<file path="src/rtl/ram_bist_pkg.sv">
// Shared types for the march BIST initiator: FSM state encoding and RAM port
// control values.
package ram_bist_pkg;

  typedef enum logic [2:0] {
    IDLE    = 3'd0,
    W0      = 3'd1,
    R0W1_RD = 3'd2,
    R0W1_WR = 3'd3,
    R1      = 3'd4,
    DRAIN   = 3'd5,
    DONE_ST = 3'd6
  } bist_state_e;

  localparam logic RW_WRITE = 1'b1;
  localparam logic RW_READ  = 1'b0;

endpackage

</file>
<file path="src/rtl/bist_addr_ctr.sv">
// Up/down address counter with synchronous load and enable.
// The terminal-count flag marks the last address in the current direction.
module bist_addr_ctr #(
  parameter int ADDR_W = 2
) (
  input  logic              clk,
  input  logic              rst_n,
  input  logic              i_load,
  input  logic [ADDR_W-1:0] i_load_val,
  input  logic              i_en,
  input  logic              i_up,
  output logic [ADDR_W-1:0] o_count,
  output logic              o_tc
);

  logic [ADDR_W-1:0] r_count;

  always_ff @(posedge clk or negedge rst_n) begin
    if (!rst_n) begin
      r_count <= '0;
    end else if (i_load) begin
      r_count <= i_load_val;
    end else if (i_en) begin
      r_count <= i_up ? r_count + 1'b1 : r_count - 1'b1;
    end
  end

  assign o_count = r_count;
  assign o_tc    = i_up ? (r_count == '1) : (r_count == '0);

endmodule

</file>
<file path="src/rtl/ram_march_bist.sv">
// March BIST initiator: W0(pattern, up), R0W1(read pattern / write inverse, up),
// R1(read inverse, down) with first-failure capture and abort.
module ram_march_bist
  import ram_bist_pkg::*;
#(
  parameter int                 ADDR_W  = 2,
  parameter int                 DATA_W  = 4,
  parameter logic [DATA_W-1:0]  PATTERN = 4'b1010
) (
  input  logic              clk,
  input  logic              rst_n,
  input  logic              start,
  output logic              R_W,
  output logic [ADDR_W-1:0] address,
  output logic [DATA_W-1:0] data_out,
  input  logic [DATA_W-1:0] data_in,
  output logic              busy,
  output logic              done,
  output logic              fail,
  output logic [ADDR_W-1:0] fail_addr,
  output logic [DATA_W-1:0] fail_data
);

  localparam logic [DATA_W-1:0] INV_PATTERN = ~PATTERN;

  bist_state_e       r_state;
  bist_state_e       w_state_next;
  logic              r_fail;
  logic [ADDR_W-1:0] r_fail_addr;
  logic [DATA_W-1:0] r_fail_data;

  logic              w_load;
  logic [ADDR_W-1:0] w_load_val;
  logic              w_en;
  logic              w_up;
  logic [ADDR_W-1:0] w_addr;
  logic              w_tc;
  logic              w_latch;
  logic [ADDR_W-1:0] w_cand_addr;
  logic              w_accept;

  // Only R1 walks downward; keeping this out of the FSM process avoids a
  // combinational path from the direction back through the tc flag.
  assign w_up     = (r_state != R1);
  assign w_accept = start && ((r_state == IDLE) || (r_state == DONE_ST));

  bist_addr_ctr #(.ADDR_W(ADDR_W)) u_addr_ctr (
    .clk        (clk),
    .rst_n      (rst_n),
    .i_load     (w_load),
    .i_load_val (w_load_val),
    .i_en       (w_en),
    .i_up       (w_up),
    .o_count    (w_addr),
    .o_tc       (w_tc)
  );

  always_ff @(posedge clk or negedge rst_n) begin
    if (!rst_n) begin
      r_state     <= IDLE;
      r_fail      <= 1'b0;
      r_fail_addr <= '0;
      r_fail_data <= '0;
    end else begin
      r_state <= w_state_next;
      if (w_accept) begin
        r_fail      <= 1'b0;
        r_fail_addr <= '0;
        r_fail_data <= '0;
      end else if (w_latch && !r_fail) begin
        r_fail      <= 1'b1;
        r_fail_addr <= w_cand_addr;
        r_fail_data <= data_in;
      end
    end
  end

  always_comb begin
    w_state_next = r_state;
    w_load       = 1'b0;
    w_load_val   = '0;
    w_en         = 1'b0;
    w_latch      = 1'b0;
    w_cand_addr  = w_addr;
    R_W          = RW_READ;
    address      = '0;
    data_out     = '0;
    case (r_state)
      IDLE, DONE_ST: begin
        if (start) begin
          w_state_next = W0;
          w_load       = 1'b1;
        end
      end
      W0: begin
        R_W      = RW_WRITE;
        address  = w_addr;
        data_out = PATTERN;
        if (w_tc) begin
          w_state_next = R0W1_RD;
          w_load       = 1'b1;
        end else begin
          w_en = 1'b1;
        end
      end
      R0W1_RD: begin
        address      = w_addr;
        w_state_next = R0W1_WR;
      end
      R0W1_WR: begin
        address = w_addr;
        // A mismatch suppresses this sub-cycle's write and aborts.
        if (data_in != PATTERN) begin
          w_latch      = 1'b1;
          w_state_next = DONE_ST;
        end else begin
          R_W      = RW_WRITE;
          data_out = INV_PATTERN;
          if (w_tc) begin
            w_state_next = R1;
            w_load       = 1'b1;
            w_load_val   = '1;
          end else begin
            w_en         = 1'b1;
            w_state_next = R0W1_RD;
          end
        end
      end
      R1: begin
        address = w_addr;
        // data_in belongs to the previous read (address + 1); none on the first cycle.
        if ((w_addr != '1) && (data_in != INV_PATTERN)) begin
          w_latch      = 1'b1;
          w_cand_addr  = w_addr + 1'b1;
          w_state_next = DONE_ST;
        end else if (w_tc) begin
          w_state_next = DRAIN;
        end else begin
          w_en = 1'b1;
        end
      end
      DRAIN: begin
        if (data_in != INV_PATTERN) begin
          w_latch     = 1'b1;
          w_cand_addr = '0;
        end
        w_state_next = DONE_ST;
      end
      default: w_state_next = IDLE;
    endcase
  end

  assign busy      = (r_state != IDLE) && (r_state != DONE_ST);
  assign done      = (r_state == DONE_ST);
  assign fail      = r_fail;
  assign fail_addr = r_fail_addr;
  assign fail_data = r_fail_data;

endmodule

</file>
<file path="config.mk">
export PLATFORM = ihp-sg13g2
export DESIGN_NAME = ram_march_bist
export DESIGN_NICKNAME = d
export VERILOG_FILES = /design/src/rtl/ram_bist_pkg.sv /design/src/rtl/bist_addr_ctr.sv /design/src/rtl/ram_march_bist.sv
export SDC_FILE = /design/constraint.sdc
export NUM_CORES = 1
export LEC_CHECK = 0
export ABC_AREA = 1
export ABC_CLOCK_PERIOD_IN_PS = 2700
export BUFFER_PORTS_ARGS = -buffer_cell sg13g2_buf_2
export CAP_MARGIN = 40
export CORE_AREA = 17 17 80 83
export DETAILED_ROUTE_END_ITERATION = 8
export DIE_AREA = 0 0 97 100
export GPL_TIMING_DRIVEN = 0
export HOLD_SLACK_MARGIN = 0.08
export SETUP_SLACK_MARGIN = 0.4
export SYNTH_ARGS = -nofsm -noshare
export SYNTH_HDL_FRONTEND = slang
export SYNTH_SLANG_ARGS = --single-unit
</file>
<file path="constraint.sdc">
create_clock -name clk -period 2.7 [get_ports clk]
set_clock_uncertainty 0.1 [all_clocks]
set_input_delay 0.27 -clock clk [delete_from_list [all_inputs] [get_ports clk]]
set_output_delay 0.27 -clock clk [all_outputs]
set_load 0.01 [all_outputs]
</file>
After elaboration in Yosys (flattened, before gate mapping)
Index checks and enable logic that the tools add are counted.
{ "totals": {"register_bits": 12, "input_bits": 7, "out_inout_bits": 16} }
{ "classes": {"add_sub_neg": 2, "eq_ne": 15, "mux": 40, "n_reduce_logical": 14} }
{ "op_table": {"columns": ["op", "count"], "rows": [
  ["$mux W2", 11],
  ["$mux W3", 7],
  ["$pmux W3 S6", 1],
  ["$mux W1", 13],
  ["$eq A3 B3 Y1 const B", 3],
  ["$pmux W1 S3", 3],
  ["$mux W4", 2],
  ["$pmux W4 S2", 1],
  ["$eq A3 B2 Y1 const B", 2],
  ["$ne A3 B3 Y1 const B", 2],
  ["$logic_and A1 B1 Y1", 4],
  ["$ne A2 B2 Y1 const B", 2],
  ["$ne A4 B3 Y1 const B", 1],
  ["$ne A4 B4 Y1 const B", 1],
  ["$pmux W2 S2", 1],
  ["$reduce_bool A2 Y1", 2],
  ["$reduce_or A4 Y1", 1],
  ["$eq A3 B1 Y1 const B", 1],
  ["$logic_not A3 Y1", 1],
  ["$ne A3 B2 Y1 const B", 1],
  ["$reduce_and A3 Y1", 1],
  ["$reduce_bool A3 Y1", 1],
  ["$add A2 B1 Y2 const B", 1],
  ["$eq A2 B2 Y1 const B", 1],
  ["7 further kinds", 7]
]} }

Depth between registers and ports, before layout
Gate-level depths: netlist of the first run.
{ "depth": {"ltp_word": 7, "depth_mapped": 10, "depth_no_buf": 10} }

By module
Synthesis of the first run repeated with hierarchy kept, for this count alone.
{ "unflattened": {"cells_unflattened": 135, "hier_area_um2": 1587.6} }
{ "modules_own_cells": {"columns": ["mod", "n_inst", "cells_each", "area_per_inst_um2"], "rows": [
  ["ram_march_bist", 1, 113, 1310.0],
  ["bist_addr_ctr", 1, 22, 277.6]
]} }

Worst setup path after synthesis of the first run
OpenSTA, ideal clock, no wires.
{ "synth_timing": {"kind": "flip-flop to flip-flop", "start": "register r_state[1]", "end": "register r_fail_addr[0] (netlist: fail_addr[0])", "t_arrival_ns": 0.866, "setup_slack_ns": 1.617, "path_stages_with_launch": 10, "period_less_slack_ns": 1.083, "cell_sequence": "dfrbpq_1 > inv_8 > nand2_2 > nor2_2 > nand3_1 > nand2_1 > nand2_2 > inv_4 > nand2_1 > nand2_1"} }
{ "synth_via": {"elab_chain_len": 4, "word_cells_on_any_way": 13, "cone_classes": "eq/ne (4); mux (4); reduce/logical (5)"} }
{ "synth_lines": {"columns": ["item", "line", "text"], "rows": [
  ["start, declared", "ram_march_bist.sv:26", "bist_state_e r_state;"],
  ["start signal, assigned", "ram_march_bist.sv:65", "r_state <= w_state_next;"],
  ["$eq A3 B3 Y1 (tied with other cells)", "ram_march_bist.sv:88", "case (r_state)"],
  ["$pmux W2 S2 (tied with other cells)", "ram_march_bist.sv:88", null],
  ["$mux W2 (tied with other cells)", "ram_march_bist.sv:70", "end else if (w_latch && !r_fail) begin"],
  ["$mux W2 / $reduce_bool A2 Y1 (equally long branches)", null, null],
  ["end signal, assigned", "ram_march_bist.sv:72", "r_fail_addr <= w_cand_addr;"],
  ["end, declared", "ram_march_bist.sv:29", "logic [ADDR_W-1:0] r_fail_addr;"]
]} }
Parallel ways exist; a longest one is shown, timed or not. The select of a mux whose other input is x is not followed.
A chain may end at the register's enable or synchronous reset.

Worst setup path in the final report of the first run
{ "layout_timing": {"start": "register r_state[0]", "end": "output port data_out[2]"} }
{ "layout_via": {"elab_chain_len": 2, "word_cells_on_any_way": 3, "cone_classes": "eq/ne (2); mux (1)"} }
{ "layout_lines": {"columns": ["item", "line", "text"], "rows": [
  ["$eq A3 B2 Y1 / $eq A3 B1 Y1 (equally long branches)", "ram_march_bist.sv:88", null],
  ["$pmux W4 S2 (*)", "ram_march_bist.sv:88", null],
  ["end, declared", "ram_march_bist.sv:15", "output logic [DATA_W-1:0] data_out,"]
]} }
Mark *: on every way between the ends. The rest lies on a longest branch, timed or not.

==> results.ini, run 1 <==
[critical_path]
worstPathMaxFanout = 8
r2r_cells = 8
required_ns = 2.33
worstSetupStartpoint = r_state[0]$_DFFE_PN0P_
crit_path_end = data_out[2]
r2r_setup_slack_ns = 1.26
worst_ep_arrival_time_ns = 1.19
r2r_end = u_addr_ctr.o_count[0]$_DFFE_PN0P_
r2r_start = r_state[0]$_DFFE_PN0P_
cp_cell_sequence = buf_8 -> buf_1 -> inv_1 -> nor2_1 -> nand2_1 -> inv_1 -> buf_1 -> buf_2
cp-end-kind = output port
startpoint_type = flip-flop
slowest_stage = dfrbpq_1
cp_slowest_stage_delay_ns = 0.21
worstSetupPathType = flip-flop to output port

[global_route]
use_metal4 = 0
grtUsagemetal3 = 0.0733
grtUsagemetal2 = 0.129
first_global_vias = 882
grt_pass1_wl_um = 5180
busiest_layer = Metal2
grtUsageTotal = 0.0486
antenna_found_initial = 0
grt_max_degree = 9
grt-ovfl-total = 0

[worst_hold_path]
hold_class = input port to flip-flop

[sta]
slew_viol_final = 0
fmax_ghz = 0.642
drv_fanout = 0
rsz0062_at_grt = no
finalSetupViolations = 0
slew_headroom = 0.897
post-route-period-util = 0.577
tightest_slew_ns = 0.258
fin_crit_ns = 1.56
final_hold_viol_count = 0
finalSetupTns_ns = 0

[synthesis]
synth_ff_type = dfrbpq_1
netlist_area_mm2 = 0.00155
synth_top_cell_area_share = 0.380
syn-num-nets = 139
synth.area.top_cells = dfrbpq_1, nand2_1, nor2_1
yosysWarningCount = 1
ys_ff_latch = 12
synth_top_area_cell = dfrbpq_1
ys_seq_area_frac = 0.380
synth_most_common_cell = nand2_1
synth.avg_cell_area_um2 = 11.7
ys_types = 18
synthCells = 132
synth_commonest_cells = nand2_1, nor2_1, inv_1

[flow_run]
cap_viol_max_count = 0

[floorplanning]
io-pin-count = 23
dieWidth_um = 97
die-area_mm2 = 0.00970
coreArea_mm2 = 0.00377
rows = 16
start_util = 0.410
nWellTaps = 0
die_h_um = 100

[clock_network]
cts_made_buffers = 3
cts-root-buf = buf_2
cts_htree_levels = 1
clk_pin_slew_ns = 0.08
clock_path_buffers = 2
cts_setup_buffers = 0
cts.sinks = 12
cts_tree = done
hold_buffers = 0
insertion_delay_ns = 0.17
cts_resized = 0

[cells_and_area]
postLayoutCoreUtil = 0.476
drive_gt1_frac = 0.206
seq_area_um2 = 588
fill_cells = 246
multiInputGateArea_um2 = 804
instances_no_fill = 160
nets = 169
n_antenna_cell = 0
areaGrowthSynthToFinish_pct = 16.1

[drt]
dr_total_vias = 863
ant_nets = 0
drc = 0
viasPerCell = 5.39
drtPass1Iterations = 4
wl_um = 3070
wire_per_inst_um = 19.2
drt_iter0_drc = 62

[placed_design]
routabilityCongestion = 0.458
hpwlAfterDp_um = 2530
port_buffers = 22
dpl.cell_count = 157

[pwr]
ir_drop_uv = 3900
p_leak_nw = 129
power_density_mw_per_mm2 = 513

[status]
status = complete, no violations

-- through the flow --
stage | setup WS, ns | instance area (um^2) | hold slack [ns] | power [mW]
2_1_floorplan | 1.62 | 1550 | 0.191 | 0.716
5_1_grt | 1.00 | 1800 | 0.154 | 1.00
3_3_place_gp | 1.43 | 1750 | 0.182 | 0.855
3_5_place_dp | 1.30 | 1770 | 0.186 | 0.869
4_1_cts | 1.15 | 1800 | 0.166 | 0.929
6_report | 1.14 | 1800 | 0.167 | 0.922
-- cell type report --
| type | count | area share |
|---|---|---|
| repair buffers | 25 | 0.123 |
| inverters | 18 | 0.0657 |
| flip-flops and latches | 12 | 0.327 |
| plain buffers | 3 | 0.0212 |
| clock buffers | 3 | 0.0152 |
| multi-input cells | 99 | 0.447 |
-- critical path, delay by kind of cell (launching register included) --
family                 cells  cell delay (ns)
buffers and inverters      6             0.57
DFF                        1             0.21
and+or+nand+nor            2             0.24
-- kinds of logic (layout without fill, tap and decap cells) --
family                 count (synthesis)  after routing  synth area share
AND/OR/NAND/NOR                       85             85             0.430
AO/OA/AOI/OAI                         12             12            0.0703
XOR/XNOR                               2              2            0.0188
buffers and inverters                 21             49             0.101
flip-flops                            12             12             0.380
-- how the worst min path moves through the flow --
stage | startpoint | to | slack [ns] | depth (start not counted)
2_1_floorplan | u_addr_ctr.o_count[0]$_DFFE_PN0P_ | u_addr_ctr.o_count[0]$_DFFE_PN0P_ | 0.19 | 2
3_3_place_gp | fail_data[3]$_DFFE_PN0P_ | fail_data[3]$_DFFE_PN0P_ | 0.18 | 2
3_5_place_dp | fail_addr[1]$_DFFE_PN0P_ | fail_addr[1]$_DFFE_PN0P_ | 0.19 | 2
4_1_cts | data_in[3] | fail_data[3]$_DFFE_PN0P_ | 0.17 | 3
5_1_grt | data_in[2] | fail_data[2]$_DFFE_PN0P_ | 0.15 | 3
6_report | data_in[3] | fail_data[3]$_DFFE_PN0P_ | 0.17 | 3
-- per-layer routing --
metal,vias up,wire [um]
Metal5,-,0
Metal3,12,1320
Metal2,370,1670
Metal4,0,83
Metal1,481,-
-- registers in the layout, indices dropped and copies added (netlist names) --
signal              count
r_state                 3
fail                    1
u_addr_ctr.o_count      2
fail_data               4
fail_addr               2
-- placed cells by master (no fill, tap or decap), drive strengths merged --
cell	n
nand2	47
buf	31
nor2	20
inv	18
nand3	13
dfrbpq	12
a21oi	8
o21ai	4
nor3	2
xnor2	2
nand2b	2
nand4	1
-- power breakdown --
| group | switching, mW | total (mW) | internal (mW) |
|---|---|---|---|
| registers | 0.0380 | 0.390 | 0.352 |
| logic | 0.279 | 0.470 | 0.191 |
| clock network | 0.0396 | 0.0621 | 0.0224 |
| total | 0.357 | 0.922 | 0.565 |
Power figures use the tool's default switching activity.
==> inputs of run 2 (changes only) <==
ABC_CLOCK_PERIOD_IN_PS = 1400   (was 2700)
clock period = 1.4 ns   (was 2.7 ns; I/O delays follow)
==> results.ini, run 2 (synthesis gave the netlist of run 1 again) <==
[status]
status = complete, no violations

[clock_network]
cts_htree_levels = 1  ; unchanged
cts.sinks = 12  ; unchanged
cts-root-buf = buf_2
insertion_delay_ns = 0.17  ; about the same
cts_tree = done
cts_made_buffers = 3  ; unchanged
clk_pin_slew_ns = 0.08  ; about the same
clock_path_buffers = 2  ; unchanged

[placed_design]
routabilityCongestion = 0.496  ; +8.3%
hpwlAfterDp_um = 2460  ; -2.9%
port_buffers = 22  ; unchanged

[critical_path]
cp_num_buf_inv = 2  ; -4
required_ns = 1.36  ; -0.97 ns
cp_slowest_stage_delay_ns = 0.24  ; +0.03 ns
cp-end-kind = flip-flop
cp_cell_sequence = buf_8 -> nand2_2 -> nor2_2 -> nand3_1 -> nand2_1 -> nand2_2 -> buf_1 -> nand3_1 -> nand2_1
worstSetupPathType = flip-flop to flip-flop
slowest_stage = dfrbpq_2
worstPathMaxFanout = 7  ; -1
startpoint_type = flip-flop
worst_ep_arrival_time_ns = 1.15  ; -0.04 ns
cpLargestDelayFamily = simple AND/OR/NAND/NOR gates

[pwr]
total_power_mw = 2.23  ; +140%
ir_drop_uv = 5190  ; +33%
p_int_mw = 1.37  ; +140%
p_clk_frac = 0.055  ; -0.012
switching_share = 0.387  ; about the same
seqPwrFrac = 0.343  ; -0.080
p_leak_nw = 106  ; -18%
switchingPower_mw = 0.866  ; +140%
pwr-share-comb = 0.602  ; +0.092
power_density_mw_per_mm2 = 951  ; +85%

[drt]
ant_nets = 0  ; unchanged
drc = 0  ; unchanged
wl_metal4_um = 207  ; +150%
drt_iter0_drc = 75  ; +21%
drtPass1Iterations = 4  ; unchanged
wl_metal2_um = 2050  ; +23%
metal3_length_um = 1530  ; +16%
wire_per_inst_um = 18.6  ; -3.1%
dr_total_vias = 1078  ; +25%
viasPerCell = 5.28  ; -2.0%
wl_um = 3790  ; +24%

[floorplanning]
dieWidth_um = 97  ; unchanged
io-pin-count = 23  ; unchanged
nWellTaps = 0  ; unchanged
coreArea_mm2 = 0.00377  ; unchanged
rows = 16  ; unchanged
die_h_um = 100  ; unchanged
die-area_mm2 = 0.00970  ; unchanged
start_util = 0.410  ; unchanged

[sta]
finalSetupTns_ns = 0  ; unchanged
drv_fanout = 0  ; unchanged
slew_headroom = 0.911  ; +0.0133
tightest_slew_ns = 0.224  ; -0.0333 ns
finalSetupViolations = 0  ; unchanged
fin_crit_ns = 1.19
post-route-period-util = 0.850
slew_viol_final = 0  ; unchanged
final_hold_viol_count = 0  ; unchanged
rsz0062_at_grt = yes
fmax_ghz = 0.840

[cells_and_area]
postLayoutCoreUtil = 0.622  ; +0.146
drive_gt1_frac = 0.348  ; +0.142
mostFrequentLayoutCell = buf_1
n_antenna_cell = 0  ; unchanged
final_cell_mix = buf_1, nand2_1, buf_2
nets = 212  ; +25%
fill_cells = 205  ; -17%
areaGrowthSynthToFinish_pct = 51.7
largest_reg_flops = 4  ; unchanged

[worst_hold_path]
hold_class = flip-flop to flip-flop

[global_route]
grt_pass1_wl_um = 5900  ; +14%
first_global_vias = 1001  ; +13%
grt_max_degree = 9  ; unchanged
grtUsageTotal = 0.0554  ; +0.00680
antenna_found_initial = 0  ; unchanged
grt-ovfl-total = 0  ; unchanged

[flow_run]
cap_viol_max_count = 0  ; unchanged

run 2: cell count changes in the layout (fill, tap and decap cells not counted), sizes merged:
cell and change:
dlygate4sd3 +4, buf +40
run 2: what timing repair did:
item / 4_1_cts / 5_1_grt
hold endpoints to repair: 4 / 0
gates resized for setup: 28 / 12
hold buffers: 4 / 0
pin swaps: 16 / 8
endpoints found under the setup margin: 21 / 21
cloned: 0 / 0
setup buffers: 28 / 11
run 2: cell type report:
class	count	area, um^2	share of cell area
buffer	3	38.1	0.0162
multi-input combinational	99	905	0.386
clock buffer	4	34.5	0.0147
inverter	18	132	0.0564
sequential	12	591	0.252
timing repair buffer	68	646	0.275
run 2: worst min-delay path: cells and delay by family (launching register included):
kind,cells,cell delay [ns]
flops,1,0.20
simple gates,2,0.08
run 2: final timing paths:
path	start	endpoint	slack [ns]	cells past startpoint
worst max-delay path	r_state[2]$_DFFE_PN0P_	fail_addr[1]$_DFFE_PN0P_	0.21	9
worst min-delay path	fail_data[2]$_DFFE_PN0P_	fail_data[2]$_DFFE_PN0P_	0.20	2
worst max register to register	r_state[2]$_DFFE_PN0P_	fail_addr[1]$_DFFE_PN0P_	0.21	9
worst min register to register	fail_data[2]$_DFFE_PN0P_	fail_data[2]$_DFFE_PN0P_	0.20	2
max in group asynchronous	rst_n	fail_data[1]$_DFFE_PN0P_	0.70	3
min in group asynchronous	rst_n	r_state[1]$_DFFE_PN0P_	0.21	2
run 2: metal layers:
metal / up-vias / track usage / share of wire
Metal5: - / 0 / 0
Metal4: 0 / 0 / 0.055
Metal3: 42 / 0.0786 / 0.40
Metal2: 469 / 0.155 / 0.54
Metal1: 567 / - / -
run 2: power groups by stage:
stage | combinational, mW | sequential (mW) | clock (mW)
floorplan | 0.625 | 0.770 | 0
global placement | 0.896 | 0.765 | 0
detailed placement | 0.911 | 0.767 | 0
CTS | 1.19 | 0.755 | 0.129
global route | 1.48 | 0.778 | 0.143
finish | 1.34 | 0.766 | 0.124
run 2: metrics by stage:
stage                     cells  cell area (um^2)  hold slack, ns  setup slack [ns]
final                       204              2350           0.201             0.210
after detailed placement    157              1780           0.183            0.0247
after global placement      154              1760           0.183             0.204
after CTS                   193              2210           0.204             0.231
after floorplan             132              1560           0.137             0.367
after global routing        204              2350           0.221             0.111
==> inputs of run 3 (changes only) <==
ABC_CLOCK_PERIOD_IN_PS = 1500   (was 1400)
CTS_BUF_LIST = sg13g2_buf_8   (was unset)
clock period = 1.5 ns   (was 1.4 ns; I/O delays follow)
==> results.ini, run 3 (synthesis gave the netlist of run 1 again) <==
[floorplanning]
start_util = 0.410  ; unchanged
die-area_mm2 = 0.00970  ; unchanged
rows = 16  ; unchanged
dieWidth_um = 97  ; unchanged
nWellTaps = 0  ; unchanged
io-pin-count = 23  ; unchanged
coreArea_mm2 = 0.00377  ; unchanged
die_h_um = 100  ; unchanged

[placed_design]
port_buffers = 22  ; unchanged
routabilityCongestion = 0.458  ; -7.7%
pre_cts_ws_ns = 0.0995  ; +0.0748 ns
dpl_cell_area_mm2 = 0.00177  ; -0.61%
dpl.cell_count = 157  ; unchanged
hpwlAfterDp_um = 2530  ; +3.0%

[pwr]
power_density_mw_per_mm2 = 982  ; +3.2%
total_power_mw = 2.25  ; +0.88%
p_leak_nw = 109  ; +2.9%
ir_drop_uv = 5700  ; +9.9%

[critical_path]
cp-end-kind = flip-flop
r2r_end = fail_addr[0]$_DFFE_PN0P_
r2r_setup_slack_ns = 0.30  ; +0.09 ns
slowest_stage = dfrbpq_1
cp_num_buf_inv = 3  ; +1
r2r_start = r_state[0]$_DFFE_PN0P_
crit_top_cell = nand2_2
cp_cell_sequence = buf_8 -> buf_16 -> nor2_2 -> nand3_1 -> nand2_2 -> nand2_2 -> buf_1 -> nand3_1 -> nand2_2
required_ns = 1.42  ; +0.06 ns
worstPathMaxFanout = 7  ; unchanged
cp_slowest_stage_delay_ns = 0.18  ; -0.06 ns
cpLargestDelayFamily = simple AND/OR/NAND/NOR gates
worst_ep_arrival_time_ns = 1.11  ; -0.04 ns
startpoint_type = flip-flop
worstSetupPathType = flip-flop to flip-flop
r2r_cells = 9  ; unchanged

[worst_hold_path]
hold-path-endpoint = fail_data[2]$_DFFE_PN0P_
holdPathStages = 3  ; +1
hp-start = data_in[2]
hold_class = input port to flip-flop

[cells_and_area]
drive_gt1_frac = 0.389  ; +0.0406
n_antenna_cell = 0  ; unchanged
areaGrowthSynthToFinish_pct = 48.3
largest_reg_flops = 4  ; unchanged
final_cell_mix = buf_1, nand2_1, buf_2
postLayoutCoreUtil = 0.608  ; -0.0139
nets = 202  ; -4.7%
mostFrequentLayoutCell = buf_1
instances_no_fill = 193  ; -5.4%
fin_area_mm2 = 0.00230  ; -2.2%
fill_cells = 202  ; -1.5%

[clock_network]
cts_tree = done
insertion_delay_ns = 0.13  ; -0.04 ns
clock_path_buffers = 2  ; unchanged
cts_htree_levels = 1  ; unchanged
cts-root-buf = buf_8
cts.sinks = 12  ; unchanged
hold_buffers = 0  ; -4
clk_pin_slew_ns = 0.03  ; -0.05 ns
cts_made_buffers = 3  ; unchanged

[sta]
post-route-period-util = 0.800  ; -0.0505
whs_ns = 0.106  ; -0.0959 ns
tightest_slew_ns = 0.242  ; +0.0183 ns
timing.final.ws_setup_ns = 0.301  ; +0.0908 ns
rsz0062_at_grt = yes
finalSetupViolations = 0  ; unchanged
fmax_ghz = 0.834  ; -0.77%
drv_fanout = 0  ; unchanged
final_hold_viol_count = 0  ; unchanged
fin_crit_ns = 1.20  ; +0.00921 ns
slew_viol_final = 0  ; unchanged
slew_headroom = 0.903  ; -0.00728
finalSetupTns_ns = 0  ; unchanged

[global_route]
grt_pass1_wl_um = 6010  ; +1.8%
grtUsageTotal = 0.0577  ; +0.00234
first_global_vias = 980  ; -2.1%
antenna_found_initial = 0  ; unchanged
grt_max_degree = 9  ; unchanged
grt-ovfl-total = 0  ; unchanged

[flow_run]
cap_viol_max_count = 0  ; unchanged

[drt]
drt_iter0_drc = 101  ; +35%
wl_um = 4260  ; +12%
drc = 0  ; unchanged
dr_total_vias = 1090  ; +1.1%
wire_per_inst_um = 22.1  ; +19%
drtPass1Iterations = 4  ; unchanged
ant_nets = 0  ; unchanged
viasPerCell = 5.65  ; +6.9%

[status]
status = complete, no violations

[run 3: how the worst max path moves through the flow]
stage	slack (ns)	start	to	cells after the start
after floorplan	0.42	r_state[1]$_DFFE_PN0P_	fail_addr[0]$_DFFE_PN0P_	9
after global placement	0.24	r_state[2]$_DFFE_PN0P_	u_addr_ctr.o_count[0]$_DFFE_PN0P_	7
after detailed placement	0.1	r_state[0]$_DFFE_PN0P_	u_addr_ctr.o_count[0]$_DFFE_PN0P_	8
after CTS	0.38	r_state[0]$_DFFE_PN0P_	r_state[2]$_DFFE_PN0P_	11
after global routing	0.22	r_state[0]$_DFFE_PN0P_	r_state[2]$_DFFE_PN0P_	8
final	0.30	r_state[0]$_DFFE_PN0P_	fail_addr[0]$_DFFE_PN0P_	9
[run 3: timing repair]
action / in CTS / in global routing
resized for setup: 22 / 24
pin swaps: 10 / 13
setup buffers: 18 / 15
setup endpoints to repair: 20 / 18
[run 3: routing by layer]
metal / track usage / wire, um / vias up / share of wire
Metal1: - / - / 542 / -
Metal2: 0.162 / 2390 / 511 / 0.56
Metal3: 0.0786 / 1610 / 37 / 0.38
Metal4: 0.00373 / 257 / 0 / 0.060
Metal5: 0 / 0 / - / 0
[run 3: power by group]
group          switching (mW)  internal (mW)  total, mW
combinational           0.719          0.581       1.30
clock                  0.0867          0.148      0.234
sequential             0.0752          0.644      0.719
total                   0.881           1.37       2.25
[run 3: final cells by class]
type	instances	area (um^2)	share of cell area
plain buffers	3	38.1	0.0166
clock buffers	3	70.8	0.0308
inverters	18	132	0.0577
multi-input cells	99	927	0.404
flip-flops and latches	12	591	0.258
repair buffers	58	535	0.233
[run 3: worst register-to-register path, stage delays in order (launching register included)]
cell and delay (ns):
dfrbpq_1 0.18, buf_8 0.08, buf_16 0.07, nor2_2 0.11, nand3_1 0.16, nand2_2 0.06, nand2_2 0.12, buf_1 0.11
nand3_1 0.05, nand2_2 0.04
